### config.mk
export PLATFORM = asap7
export DESIGN_NAME = fpu_rt_wb_arb_flat
export DESIGN_NICKNAME = d
export VERILOG_FILES = /design/src/rtl/fpu_rt_wb_arb_if.sv /design/src/rtl/fpu_rt_wb_arb.sv /design/src/flat_wrapper.sv
export SDC_FILE = /design/constraint.sdc
export NUM_CORES = 1
export LEC_CHECK = 0
export BUFFER_PORTS_ARGS = -buffer_cell BUFx2_ASAP7_75t_R
export CORE_ASPECT_RATIO = 0.6
export CORE_MARGIN = 1.5
export CORE_UTILIZATION = 60
export CORNER = BC
export CTS_BUF_LIST = BUFx16f_ASAP7_75t_R
export DETAILED_ROUTE_END_ITERATION = 12
export GPL_TIMING_DRIVEN = 1
export PLACE_DENSITY = 0.87
export SETUP_SLACK_MARGIN = 2.0
export SLEW_MARGIN = 20
export SYNTH_ARGS = -nofsm -noshare
export SYNTH_HDL_FRONTEND = slang
export SYNTH_SLANG_ARGS = --single-unit
### constraint.sdc
# times in ps, capacitances in fF
create_clock -name clk -period 330 [get_ports clk]
set_input_delay 66 -clock clk [delete_from_list [all_inputs] [get_ports clk]]
set_output_delay 66 -clock clk [all_outputs]
set_load 10 [all_outputs]
### src/rtl/fpu_rt_wb_arb_if.sv
// Root-unit writeback arbiter bundle: per-unit results in, one
// writeback tag plus delayed data out.
interface fpu_rt_wb_arb_if #(
   parameter int DATA_W = 84,
   parameter int REG_W  = 9
);
   logic                  except;
   logic                  wb_free;
   logic [3:0]            rt_vld;
   logic [4*DATA_W-1:0]   rt_res;
   logic [4*REG_W-1:0]    rt_reg;
   logic [4*10-1:0]       rt_ii;
   logic [4*13-1:0]       rt_op;
   logic [4*11-1:0]       rt_exc;
   logic [10:0]           exc_mask;
   logic [3:0]            rt_ack;
   logic [3:0]            out_en;
   logic [9:0]            out_ii;
   logic [12:0]           out_op;
   logic [REG_W-1:0]      fu_reg;
   logic                  fu_wen;
   logic [DATA_W-1:0]     out_data;
   logic                  out_data_vld;
   logic [10:0]           exc_raise;
   logic [10:0]           exc_flags;

   modport master (
      output except, wb_free, rt_vld, rt_res, rt_reg,
      output rt_ii, rt_op, rt_exc, exc_mask,
      input  rt_ack, out_en, out_ii, out_op, fu_reg,
      input  fu_wen, out_data, out_data_vld,
      input  exc_raise, exc_flags
   );

   modport slave (
      input  except, wb_free, rt_vld, rt_res, rt_reg,
      input  rt_ii, rt_op, rt_exc, exc_mask,
      output rt_ack, out_en, out_ii, out_op, fu_reg,
      output fu_wen, out_data, out_data_vld,
      output exc_raise, exc_flags
   );
endinterface

### src/rtl/fpu_rt_wb_arb.sv
// Round-robin writeback arbiter for four FP root units; tags now,
// data DATA_DLY cycles later. FPU_RT_EXC_EN carries exception flags.
module fpu_rt_wb_arb #(
   parameter int DATA_W   = 84,
   parameter int REG_W    = 9,
   parameter int DATA_DLY = 5
) (
   input logic            clk,
   input logic            rst,
   fpu_rt_wb_arb_if.slave bus
);
   logic [1:0]        ptr;
   logic [1:0]        gnt_idx;
   logic [1:0]        idx;
   logic              gnt_vld;
   logic [DATA_DLY:0] pv;
   logic [DATA_W-1:0] pd [DATA_DLY+1];

   // search starts at ptr and wraps; first valid unit wins
   always_comb begin
      gnt_vld = 1'b0;
      gnt_idx = ptr;
      idx     = '0;
      for (int k = 0; k < 4; k++) begin
         idx = ptr + 2'(k);
         if (!gnt_vld && bus.rt_vld[idx]) begin
            gnt_vld = 1'b1;
            gnt_idx = idx;
         end
      end
      if (!(bus.wb_free && !bus.except && rst))
         gnt_vld = 1'b0;
   end

   assign bus.rt_ack = gnt_vld ? (4'b0001 << gnt_idx) : 4'b0000;

   always_ff @(posedge clk or negedge rst) begin
      if (!rst) begin
         ptr        <= '0;
         bus.out_en <= '0;
         bus.fu_wen <= 1'b0;
         bus.out_ii <= '0;
         bus.out_op <= '0;
         bus.fu_reg <= '0;
      end else begin
         if (gnt_vld)
            ptr <= gnt_idx + 2'd1;
         bus.out_en <= gnt_vld ? 4'b1001 : 4'b0000;
         bus.fu_wen <= gnt_vld;
         bus.out_ii <= gnt_vld ?
            bus.rt_ii[int'(gnt_idx)*10 +: 10] : '0;
         bus.out_op <= gnt_vld ?
            bus.rt_op[int'(gnt_idx)*13 +: 13] : '0;
         bus.fu_reg <= gnt_vld ?
            bus.rt_reg[int'(gnt_idx)*REG_W +: REG_W] : '0;
      end
   end

   // flush drops every in-flight beat together with the tags
   always_ff @(posedge clk or negedge rst) begin
      if (!rst) begin
         pv <= '0;
         for (int i = 0; i <= DATA_DLY; i++)
            pd[i] <= '0;
      end else begin
         pv <= bus.except ? '0 : {pv[DATA_DLY-1:0], gnt_vld};
         pd[0] <= gnt_vld ?
            bus.rt_res[int'(gnt_idx)*DATA_W +: DATA_W] : '0;
         for (int i = 1; i <= DATA_DLY; i++)
            pd[i] <= pd[i-1];
      end
   end

   assign bus.out_data_vld = pv[DATA_DLY];
   assign bus.out_data     = pv[DATA_DLY] ? pd[DATA_DLY] : '0;

`ifdef FPU_RT_EXC_EN
   logic [10:0] pe [DATA_DLY+1];
   logic [10:0] flags;

   always_ff @(posedge clk or negedge rst) begin
      if (!rst) begin
         for (int i = 0; i <= DATA_DLY; i++)
            pe[i] <= '0;
      end else begin
         pe[0] <= gnt_vld ?
            bus.rt_exc[int'(gnt_idx)*11 +: 11] : '0;
         for (int i = 1; i <= DATA_DLY; i++)
            pe[i] <= pe[i-1];
      end
   end

   assign flags         = pv[DATA_DLY] ? pe[DATA_DLY] : '0;
   assign bus.exc_flags = flags;
   assign bus.exc_raise = flags & bus.exc_mask;
`else
   assign bus.exc_flags = '0;
   assign bus.exc_raise = '0;
`endif

endmodule
### src/flat_wrapper.sv
// flat-port wrapper written by rule: the top's interface ports become plain ports
module fpu_rt_wb_arb_flat 
#(
   parameter int DATA_W   = 84,
   parameter int REG_W    = 9,
   parameter int DATA_DLY = 5
)
  (clk, rst, bus_except, bus_wb_free, bus_rt_vld, bus_rt_res, bus_rt_reg, bus_rt_ii, bus_rt_op, bus_rt_exc, bus_exc_mask, bus_rt_ack, bus_out_en, bus_out_ii, bus_out_op, bus_fu_reg, bus_fu_wen, bus_out_data, bus_out_data_vld, bus_exc_raise, bus_exc_flags);
  fpu_rt_wb_arb_if #(.DATA_W(DATA_W), .REG_W(REG_W)) bus_i ();
  input logic clk;
  input logic rst;
  input wire logic [$bits(bus_i.except)-1:0] bus_except;
  input wire logic [$bits(bus_i.wb_free)-1:0] bus_wb_free;
  input wire logic [$bits(bus_i.rt_vld)-1:0] bus_rt_vld;
  input wire logic [$bits(bus_i.rt_res)-1:0] bus_rt_res;
  input wire logic [$bits(bus_i.rt_reg)-1:0] bus_rt_reg;
  input wire logic [$bits(bus_i.rt_ii)-1:0] bus_rt_ii;
  input wire logic [$bits(bus_i.rt_op)-1:0] bus_rt_op;
  input wire logic [$bits(bus_i.rt_exc)-1:0] bus_rt_exc;
  input wire logic [$bits(bus_i.exc_mask)-1:0] bus_exc_mask;
  output wire logic [$bits(bus_i.rt_ack)-1:0] bus_rt_ack;
  output wire logic [$bits(bus_i.out_en)-1:0] bus_out_en;
  output wire logic [$bits(bus_i.out_ii)-1:0] bus_out_ii;
  output wire logic [$bits(bus_i.out_op)-1:0] bus_out_op;
  output wire logic [$bits(bus_i.fu_reg)-1:0] bus_fu_reg;
  output wire logic [$bits(bus_i.fu_wen)-1:0] bus_fu_wen;
  output wire logic [$bits(bus_i.out_data)-1:0] bus_out_data;
  output wire logic [$bits(bus_i.out_data_vld)-1:0] bus_out_data_vld;
  output wire logic [$bits(bus_i.exc_raise)-1:0] bus_exc_raise;
  output wire logic [$bits(bus_i.exc_flags)-1:0] bus_exc_flags;
  assign bus_i.except = bus_except;
  assign bus_i.wb_free = bus_wb_free;
  assign bus_i.rt_vld = bus_rt_vld;
  assign bus_i.rt_res = bus_rt_res;
  assign bus_i.rt_reg = bus_rt_reg;
  assign bus_i.rt_ii = bus_rt_ii;
  assign bus_i.rt_op = bus_rt_op;
  assign bus_i.rt_exc = bus_rt_exc;
  assign bus_i.exc_mask = bus_exc_mask;
  assign bus_rt_ack = bus_i.rt_ack;
  assign bus_out_en = bus_i.out_en;
  assign bus_out_ii = bus_i.out_ii;
  assign bus_out_op = bus_i.out_op;
  assign bus_fu_reg = bus_i.fu_reg;
  assign bus_fu_wen = bus_i.fu_wen;
  assign bus_out_data = bus_i.out_data;
  assign bus_out_data_vld = bus_i.out_data_vld;
  assign bus_exc_raise = bus_i.exc_raise;
  assign bus_exc_flags = bus_i.exc_flags;
  fpu_rt_wb_arb #(.DATA_W(DATA_W), .REG_W(REG_W), .DATA_DLY(DATA_DLY)) u_core (.clk(clk), .rst(rst), .bus(bus_i));
endmodule
==> flow_summary.json, run 1 <==
{
  "tritoncts": "done",
  "violations": "slew limit, setup timing",
  "drive_gt1_frac": 0.322,
  "grt.total_usage": 0.134,
  "start_kind": "register",
  "ant_nets": 0,
  "cts-htree-levels": 1,
  "synth_cell_type_count": 30,
  "power.density_mw_per_mm2": 12000,
  "drcViolationCount": 0,
  "ys_warn_count": 1,
  "top_register": "u_core.pd",
  "gr-total-overflow": 0,
  "pin_count": 675,
  "largest_register_ffs": 504,
  "worstPathMaxFanout": 139,
  "firstDrtPassIters": 6,
  "avgSynthCellArea_um2": 0.152,
  "critPathKind": "register to register",
  "die_w_um": 36.7,
  "cts-root-buf": "BUFx16f",
  "setup_tns_ps": -934,
  "worst_setup_hold_path_clk_slew_ps": 16,
  "critPathSlowestCell": "BUFx12f",
  "clk_latency_ps": 68,
  "setup_violations": 56,
  "period_share": 1.09,
  "r2r_setup_slack_ps": -29,
  "hold_slack_ps": 11.0,
  "power.leakage_nw": 195,
  "wl_per_cell_um": 2.58,
  "fin_ws_ps": -29.0,
  "start_util": 0.608,
  "num-fill-cells": 3170,
  "cts_buffers": 24,
  "synth_commonest_cells": "DFFASRHQNx1 (544), INVx1 (457), BUFx2 (270), AND3x1 (234)",
  "grt_max_degree": 233,
  "clockBufferDepth": 3,
  "cp.required_ps": 381,
  "wl_um": 9930,
  "fin_skew_ps": 10.2,
  "viasPerCell": 7.73,
  "core_um2": 673,
  "crit_path_end_kind": "register",
  "fp.dieH_um": 23.2,
  "synth_area_leaders": "DFFASRHQNx1 (50%), AOI211x1 (9.9%), AO32x1 (6.6%)",
  "synth.most_common_cell": "DFFASRHQNx1",
  "yosys.area.top_type": "DFFASRHQNx1",
  "dieArea_um2": 853,
  "first_iter_violations": 1155,
  "ys_ff_latch": 544,
  "first_global_vias": 26540,
  "port_buffers": 595,
  "rsz0062_at_grt": "yes",
  "ys_seq_area_frac": 0.504,
  "synthCells": 2694,
  "hold_viol": 0,
  "worst_pin_slew_ps": 335,
  "syn2layout_area_growth_pct": 17.5,
  "antenna_cells": 0,
  "slew_headroom": -0.0472,
  "arrival_ps": 410,
  "grt_pass1_wl_um": 14600,
  "synth_flop_cell": "DFFASRHQNx1",
  "num_vias": 29785,
  "seqCellArea_um2": 206,
  "maxCapViolations": 0,
  "rows": 74,
  "place_area_um2": 466,
  "clkSinkCount": 544,
  "synth_top_area_frac": 0.504,
  "peakVddDrop_mv": 7.25,
  "crit_chain": "BUFx3 -> AO22x2 -> BUFx24 -> BUFx24 -> BUFx12f -> AND3x1 -> AOI211x1 -> OAI22x1",
  "worst_path_most_repeated_cell": "BUFx24",
  "reg_top3": "u_core.pd x504, u_core.bus.out_op x13, u_core.bus.out_ii x10",
  "hp-class": "primary input to async pin",
  "place_congestion": 0.574,
  "synthesis.area_um2": 409,
  "hpwl_um": 6740,
  "status": "complete, but fails checks",
  "dp_slack_ps": 24.3,
  "reg2regPathDepth": 8,
  "power.total_mw": 5.79,
  "final_design_area_no_fill_um2": 481,
  "async_flop_share": 1.00,
  "final_net_count": 4177,
  "finalCriticalPeriod_ps": 359,
  "fmax_mhz": 2790,
  "drv_slew": 5,
  "critPathMaxStageDelay_ps": 54,
  "multiInputGateArea_um2": 160
}
-- final cells by class --
cell class | count | share of cell area
timing repair buffer | 657 | 0.112
multi-input combinational | 1395 | 0.333
inverter | 460 | 0.0421
sequential | 544 | 0.429
clock inverter | 18 | 0.00449
tie | 568 | 0.0517
clock buffer | 24 | 0.0160
tap | 186 | 0.0113
-- path summary, 6_finish.rpt --
kind,start,end
setup reg to reg,u_core.ptr[0],u_core.pd[469]
hold reg to reg,u_core.pd[176],u_core.pd[92]
min in group clk,u_core.pd[176],u_core.pd[92]
setup / recovery,u_core.ptr[0],u_core.pd[469]
hold / removal,rst,u_core.pd[190]
max in group asynchronous,rst,u_core.pd[317]
-- stage by stage --
| step | instances | util |
|---|---|---|
| after floorplan | 3260 | - |
| after detailed placement | 3790 | 0.693 |
| final | 3852 | 0.714 |
| after CTS | 3838 | 0.708 |
| after global routing | 3852 | 0.714 |
| after global placement | 3790 | 0.693 |
-- power by group --
part / leakage, nW / internal, mW / switching, mW
clock network: 8.99 / 0.702 / 0.846
logic: 131 / 0.890 / 1.46
registers: 55.3 / 1.82 / 0.0702
-- logic make-up after synthesis --
| logic type | synth area share |
|---|---|
| flip-flops | 0.504 |
| buffers and inverters | 0.105 |
| other | 0.000214 |
| AND/OR/NAND/NOR | 0.123 |
| AO/OA/AOI/OAI | 0.268 |
-- placed cells by master, fill, tap and decap left out, types with 116 or more instances in the layout --
cell type and n:
TIEHIx1 544, AOI211x1 232, BUFx2 591, INVx1 458
DFFASRHQNx1 544, AND2x2 233, OAI22x1 116, OA21x2 233
AND3x1 234, AO32x1 232
-- worst max-delay path, delay by kind of cell, from the launching register on --
family	cells	cell delay, ps
and+or+nand+nor	1	18
buffers and inverters	4	116
AOI/OAI and AO/OA	3	58
DFF	1	47
-- per-layer routing --
| layer | GRT usage | part of all wire | vias up | wire length [um] |
|---|---|---|---|---|
| M1 | - | - | 10564 | - |
| M2 | 0.276 | 0.28 | 15847 | 2780 |
| M3 | 0.262 | 0.48 | 2776 | 4720 |
| M4 | 0.0624 | 0.16 | 590 | 1570 |
| M5 | 0.0616 | 0.086 | 6 | 850 |
| M6 | 0.000639 | 0.00040 | 2 | 4 |
| M7 | 0 | 0 | - | 0 |
-- what timing repair did --
item                                   4_1_cts  5_1_grt
pin swaps                                    0        5
endpoints found under the hold margin        8        0
gates resized for setup                      5       16
gates cloned                                 0        6
setup buffers                                5        3
hold buffers                                 1        0
setup endpoints to repair                    4       56
No activity file was read; power rests on OpenSTA's default activity.
==> inputs of run 2 (changes only) <==
Settings changed: CORE_UTILIZATION 60 to 62, CTS_BUF_LIST BUFx16f_ASAP7_75t_R to BUFx8_ASAP7_75t_R, PLACE_DENSITY 0.87 to 0.9.
==> run 2 against run 1 <==
Net effect: the run now ends clean; largest cell class unchanged; routed wire length is 1.8% higher; total power is 3.7% higher; hold slack better by 1.8 ps; via count is 1.7% higher; global-route usage is 0.89 points higher; largest power group unchanged; cell count is 2.1% higher; clock power is 15% higher; combinational power is 2% lower.
==> flow_summary.json, run 2 (same netlist as run 1, synthesis figures left out) <==
{
  "status": "finished, final reports clean",
  "wl_um": 10100,
  "first_iter_violations": 1308,
  "grt.total_usage": 0.142,
  "layout_common_cells": "BUFx2 (591), DFFASRHQNx1 (544), TIEHIx1 (544)",
  "drcViolationCount": 0,
  "rows": 73,
  "finalCriticalPeriod_ps": 320,
  "drive_gt1_frac": 0.331,
  "m3_length_um": 4790,
  "antenna_cells": 0,
  "setup_violations": 0,
  "maxCapViolations": 0,
  "power.density_mw_per_mm2": 12400,
  "slew_headroom": 0.0135,
  "period_share": 0.970,
  "fin_ws_ps": 10.0,
  "hpwl_um": 7100,
  "dpl.cell_count": 3817,
  "m4_length_um": 1730,
  "power.total_mw": 6.00,
  "reg2regPathDepth": 7,
  "dp_slack_ps": 27.9,
  "hold_viol": 0,
  "crit_path_end_kind": "output pin",
  "fmax_mhz": 3130,
  "place_congestion": 0.602,
  "pin_count": 675,
  "final_common_cell": "BUFx2",
  "clk_latency_ps": 72,
  "drv_slew": 0,
  "hold_slack_ps": 12.7,
  "worstPathMaxFanout": 4,
  "fp.dieH_um": 22.9,
  "wl_m2_um": 2720,
  "worst_setup_hold_path_clk_slew_ps": 13,
  "syn2layout_area_growth_pct": 18.3,
  "viasPerCell": 7.71,
  "cts-root-buf": "BUFx8",
  "dieArea_um2": 828,
  "cts-htree-levels": 2,
  "first_global_vias": 27176,
  "arrival_ps": 254,
  "grt_max_degree": 139,
  "grt_pass1_wl_um": 15100,
  "setup_tns_ps": 0,
  "worst_pin_slew_ps": 316,
  "critPathKind": "register to output pin",
  "ant_nets": 0,
  "fin_skew_ps": 5.93,
  "port_buffers": 595,
  "r2r_start": "u_core.ptr[1]",
  "reg_top3": "u_core.pd x504, u_core.bus.out_op x13, u_core.bus.out_ii x10",
  "num_vias": 30291,
  "place_area_um2": 468,
  "crit-reg2reg-capture": "u_core.pd[441]",
  "final_net_count": 4230,
  "rsz0062_at_grt": "yes",
  "r2r_setup_slack_ps": 11,
  "peakVddDrop_mv": 6.43,
  "firstDrtPassIters": 4,
  "final_design_area_no_fill_um2": 484,
  "hp-class": "primary input to async pin",
  "tritoncts": "done",
  "wl_per_cell_um": 2.57,
  "critPathSlowestCell": "DFFASRHQNx1",
  "critPathMaxStageDelay_ps": 54,
  "finalNonFillerCells": 3931,
  "gr-total-overflow": 0,
  "largest_register_ffs": 504,
  "power.leakage_nw": 197,
  "core_um2": 652,
  "top_register": "u_core.pd",
  "die_w_um": 36.2,
  "clkSinkCount": 544,
  "start_util": 0.627,
  "crit_chain": "BUFx3 -> OR3x1 -> AO32x2 -> OR2x4 -> NOR2x1 -> BUFx6f",
  "fin_util": 0.742,
  "cts_buffers": 54,
  "clockBufferDepth": 3,
  "start_kind": "register",
  "cp.required_ps": 264
}
-- run 2: cell count changes in the layout (fill, tap and decap cells not counted), moves of 3 or more --
cell     previous run  this run
BUFx12f             4         0
BUFx3              29        51
BUFx16f            27         1
BUFx24              6         0
INVx3               6         3
BUFx8               1        66
INVx2               5         8
BUFx6f             20        34
INVx1             458       480
-- run 2: where the power goes --
part / total, mW / internal [mW] / switching [mW]
Sequential: 1.90 / 1.82 / 0.0731
Combinational: 2.31 / 0.837 / 1.47
Clock: 1.79 / 0.921 / 0.873
Total: 6.00 / 3.58 / 2.42
-- run 2: critical path: cells and delay by family, from the launching register on --
kind                   cells  cell delay, ps
buffers and inverters      2              40
AOI/OAI and AO/OA          1              31
and+or+nand+nor            3              57
DFF                        1              54
-- run 2: worst max path at each step --
stage                                 to  slack [ps]           from  cells after the start
finish                     bus_rt_ack[3]          10  u_core.ptr[1]                      6
detailed placement  u_core.bus.fu_reg[2]          28  bus_rt_vld[2]                      7
global route               bus_rt_ack[2]          -2  u_core.ptr[1]                      7
floorplan                  bus_rt_ack[2]          34     bus_except                      9
CTS                        bus_rt_ack[3]           3  u_core.ptr[1]                      7
global placement    u_core.bus.fu_reg[2]          25  bus_rt_vld[2]                      7
-- run 2: layout make-up --
class                           count  area [um^2]
Clock buffer                       65         11.4
Clock inverter                     36         2.45
Fill cell                        2996          169
Inverter                          460         20.2
Multi-Input combinational cell   1395          160
Sequential cell                   544          206
Tap cell                          183         5.34
Tie cell                          568         24.8
Timing Repair Buffer              679         53.2
Timing Repair inverter              1       0.0875
-- run 2: per-layer routing --
metal	up-vias	global-route usage	part of all wire
M5	8	0.0717	0.086
M1	10699	-	-
M4	658	0.0701	0.17
M7	-	0	0
M2	15993	0.296	0.27
M3	2933	0.273	0.47
M6	0	0	0.00049
-- run 2: timing repair --
| action | CTS | global route |
|---|---|---|
| setup buffers | 9 | 1 |
| setup endpoints to repair | 4 | 4 |
| gates resized for setup | 10 | 3 |
| hold buffers | 1 | 0 |
| endpoints found under the hold margin | 26 | 0 |
| pin swaps | 3 | 1 |
| cloned | 1 | 0 |
==> inputs of run 3 (changes only) <==
Settings changed: REMOVE_ABC_BUFFERS from default to 1.
==> run 3 against run 2 <==
Net effect: the run now ends with slew limit unresolved; cell count grew 0.48%; sequential share of layout area shrank 0.17 points; setup slack gained 2.8 ps; critical endpoint is now u_core.pd[473]; register-to-register slack gained 2 ps; core utilization grew 0.29 points.
==> flow_summary.json, run 3 (same netlist as run 1, synthesis figures left out) <==
{
  "rsz0062_at_grt": "no",
  "layout_common_cells": "BUFx2 (591), DFFASRHQNx1 (544), TIEHIx1 (544)",
  "clk_latency_ps": 69,
  "fp.dieH_um": 22.9,
  "finalCriticalPeriod_ps": 317,
  "cts-root-buf": "BUFx8",
  "path_depth": 6,
  "viasPerCell": 7.63,
  "cp.required_ps": 380,
  "first_global_vias": 27553,
  "grt.total_usage": 0.135,
  "crit_buf_inv": 3,
  "hpwl_um": 6750,
  "firstDrtPassIters": 4,
  "place_congestion": 0.594,
  "setup_violations": 0,
  "slew_headroom": -0.0676,
  "drcViolationCount": 0,
  "r2r_setup_slack_ps": 13,
  "pin_count": 675,
  "status": "complete, but fails checks",
  "critPathSlowestCell": "AND3x1",
  "violations": "slew limit",
  "crit_chain": "BUFx3 -> BUFx6f -> BUFx6f -> AND3x1 -> AOI211x1 -> OAI22x1",
  "period_share": 0.961,
  "start_util": 0.627,
  "drv_slew": 27,
  "tritoncts": "done",
  "grt_pass1_wl_um": 14500,
  "rows": 73,
  "crit-reg2reg-capture": "u_core.pd[473]",
  "worst_setup_hold_path_clk_slew_ps": 13,
  "antenna_cells": 0,
  "cp_top_family": "buffers and inverters",
  "r2r_start": "u_core.ptr[1]",
  "ant_nets": 0,
  "clkSinkCount": 544,
  "power.leakage_nw": 199,
  "wl_um": 9530,
  "hp-class": "primary input to async pin",
  "dp_slack_ps": 33.4,
  "gr-total-overflow": 0,
  "peakVddDrop_mv": 4.89,
  "critPathMaxStageDelay_ps": 48,
  "final_net_count": 4253,
  "die_w_um": 36.2,
  "top_register": "u_core.pd",
  "power.density_mw_per_mm2": 12300,
  "final_design_area_no_fill_um2": 486,
  "maxCapViolations": 0,
  "worstPathMaxFanout": 88,
  "cts_buffers": 54,
  "crit_path_end_kind": "register",
  "clockBufferDepth": 3,
  "worst_path_most_repeated_cell": "BUFx6f",
  "fmax_mhz": 3150,
  "core_um2": 652,
  "first_iter_violations": 1174,
  "largest_register_ffs": 504,
  "worst_pin_slew_ps": 342,
  "hold_viol": 0,
  "syn2layout_area_growth_pct": 18.8,
  "fin_ws_ps": 12.9,
  "grt_max_degree": 125,
  "start_kind": "register",
  "reg_top3": "u_core.pd x504, u_core.bus.out_op x13, u_core.bus.out_ii x10",
  "dieArea_um2": 828,
  "place_area_um2": 470,
  "reg2regPathDepth": 6,
  "num_vias": 30151,
  "cts-htree-levels": 2,
  "port_buffers": 595,
  "fin_skew_ps": 5.71,
  "critPathKind": "register to register",
  "arrival_ps": 367,
  "final_common_cell": "BUFx2",
  "drive_gt1_frac": 0.336,
  "wl_per_cell_um": 2.41
}
run 3: cell types whose count changed in the layout (fill, tap and decap cells not counted), moves of 2 or more:
cell          change
BUFx6f            -3
BUFx8             +2
BUFx3            +22
BUFx4f            +3
INVx1             -6
INVx3             +2
CKINVDCx6p67      -2
run 3: stage by stage:
stage | std cells | TNS [ps] | hold WS [ps] | power (mW) | utilization
after floorplan | 2967 | -275671 | 30.8 | 3.82 | -
after global placement | 3835 | 0 | 30.8 | 4.12 | 0.721
after detailed placement | 3835 | 0 | 31.1 | 4.15 | 0.721
after CTS | 3944 | 0 | 1.61 | 5.93 | 0.743
after global routing | 3950 | 0 | 0.846 | 6.17 | 0.745
final | 3950 | 0 | 7.11 | 5.99 | 0.745
run 3: worst max-delay path by stage:
stage,from,end,slack [ps]
6_report,u_core.ptr[1],u_core.pd[473],13
5_1_grt,u_core.ptr[0],bus_rt_ack[0],7
4_1_cts,u_core.ptr[0],bus_rt_ack[2],2
3_5_place_dp,bus_rt_vld[2],u_core.pd[420],33
3_3_place_gp,bus_rt_vld[2],u_core.pd[461],40
2_1_floorplan,u_core.ptr[1],bus_rt_ack[3],-2306
run 3: power breakdown:
group	total, mW	leakage (nW)	switching [mW]	internal, mW
Combinational	2.31	133	1.44	0.865
Clock	1.78	11.0	0.847	0.938
Sequential	1.90	55.3	0.0726	1.82
Total	5.99	199	2.36	3.63
run 3: layer usage:
metal  up-vias  share of wire  wire length, um  global-route usage
M2       15921           0.27             2560               0.283
M7           -              0                0                   0
M3        2898           0.49             4630               0.264
M4         585           0.17             1630              0.0623
M6           0        0.00031                3                   0
M5           6          0.074              702              0.0601
M1       10741              -                -                   -
run 3: layout make-up:
cell class                 instances  area [um^2]
tap                              183         5.34
clock inverter                    30         1.59
tie                              568         24.8
timing repair buffer             702         55.6
multi-input combinational       1395          160
inverter                         460         20.2
timing repair inverter             1       0.0875
fill                            2987          167
clock buffer                      67         11.7
sequential                       544          206
run 3: timing repair:
action / 4_1_cts / 5_1_grt
endpoints found under the setup margin: 4 / 4
resized for setup: 10 / 0
setup buffers: 10 / 4
cloned: 1 / 0
endpoints found under the hold margin: 9 / 0
pin swaps: 2 / 1
hold buffers: 1 / 0
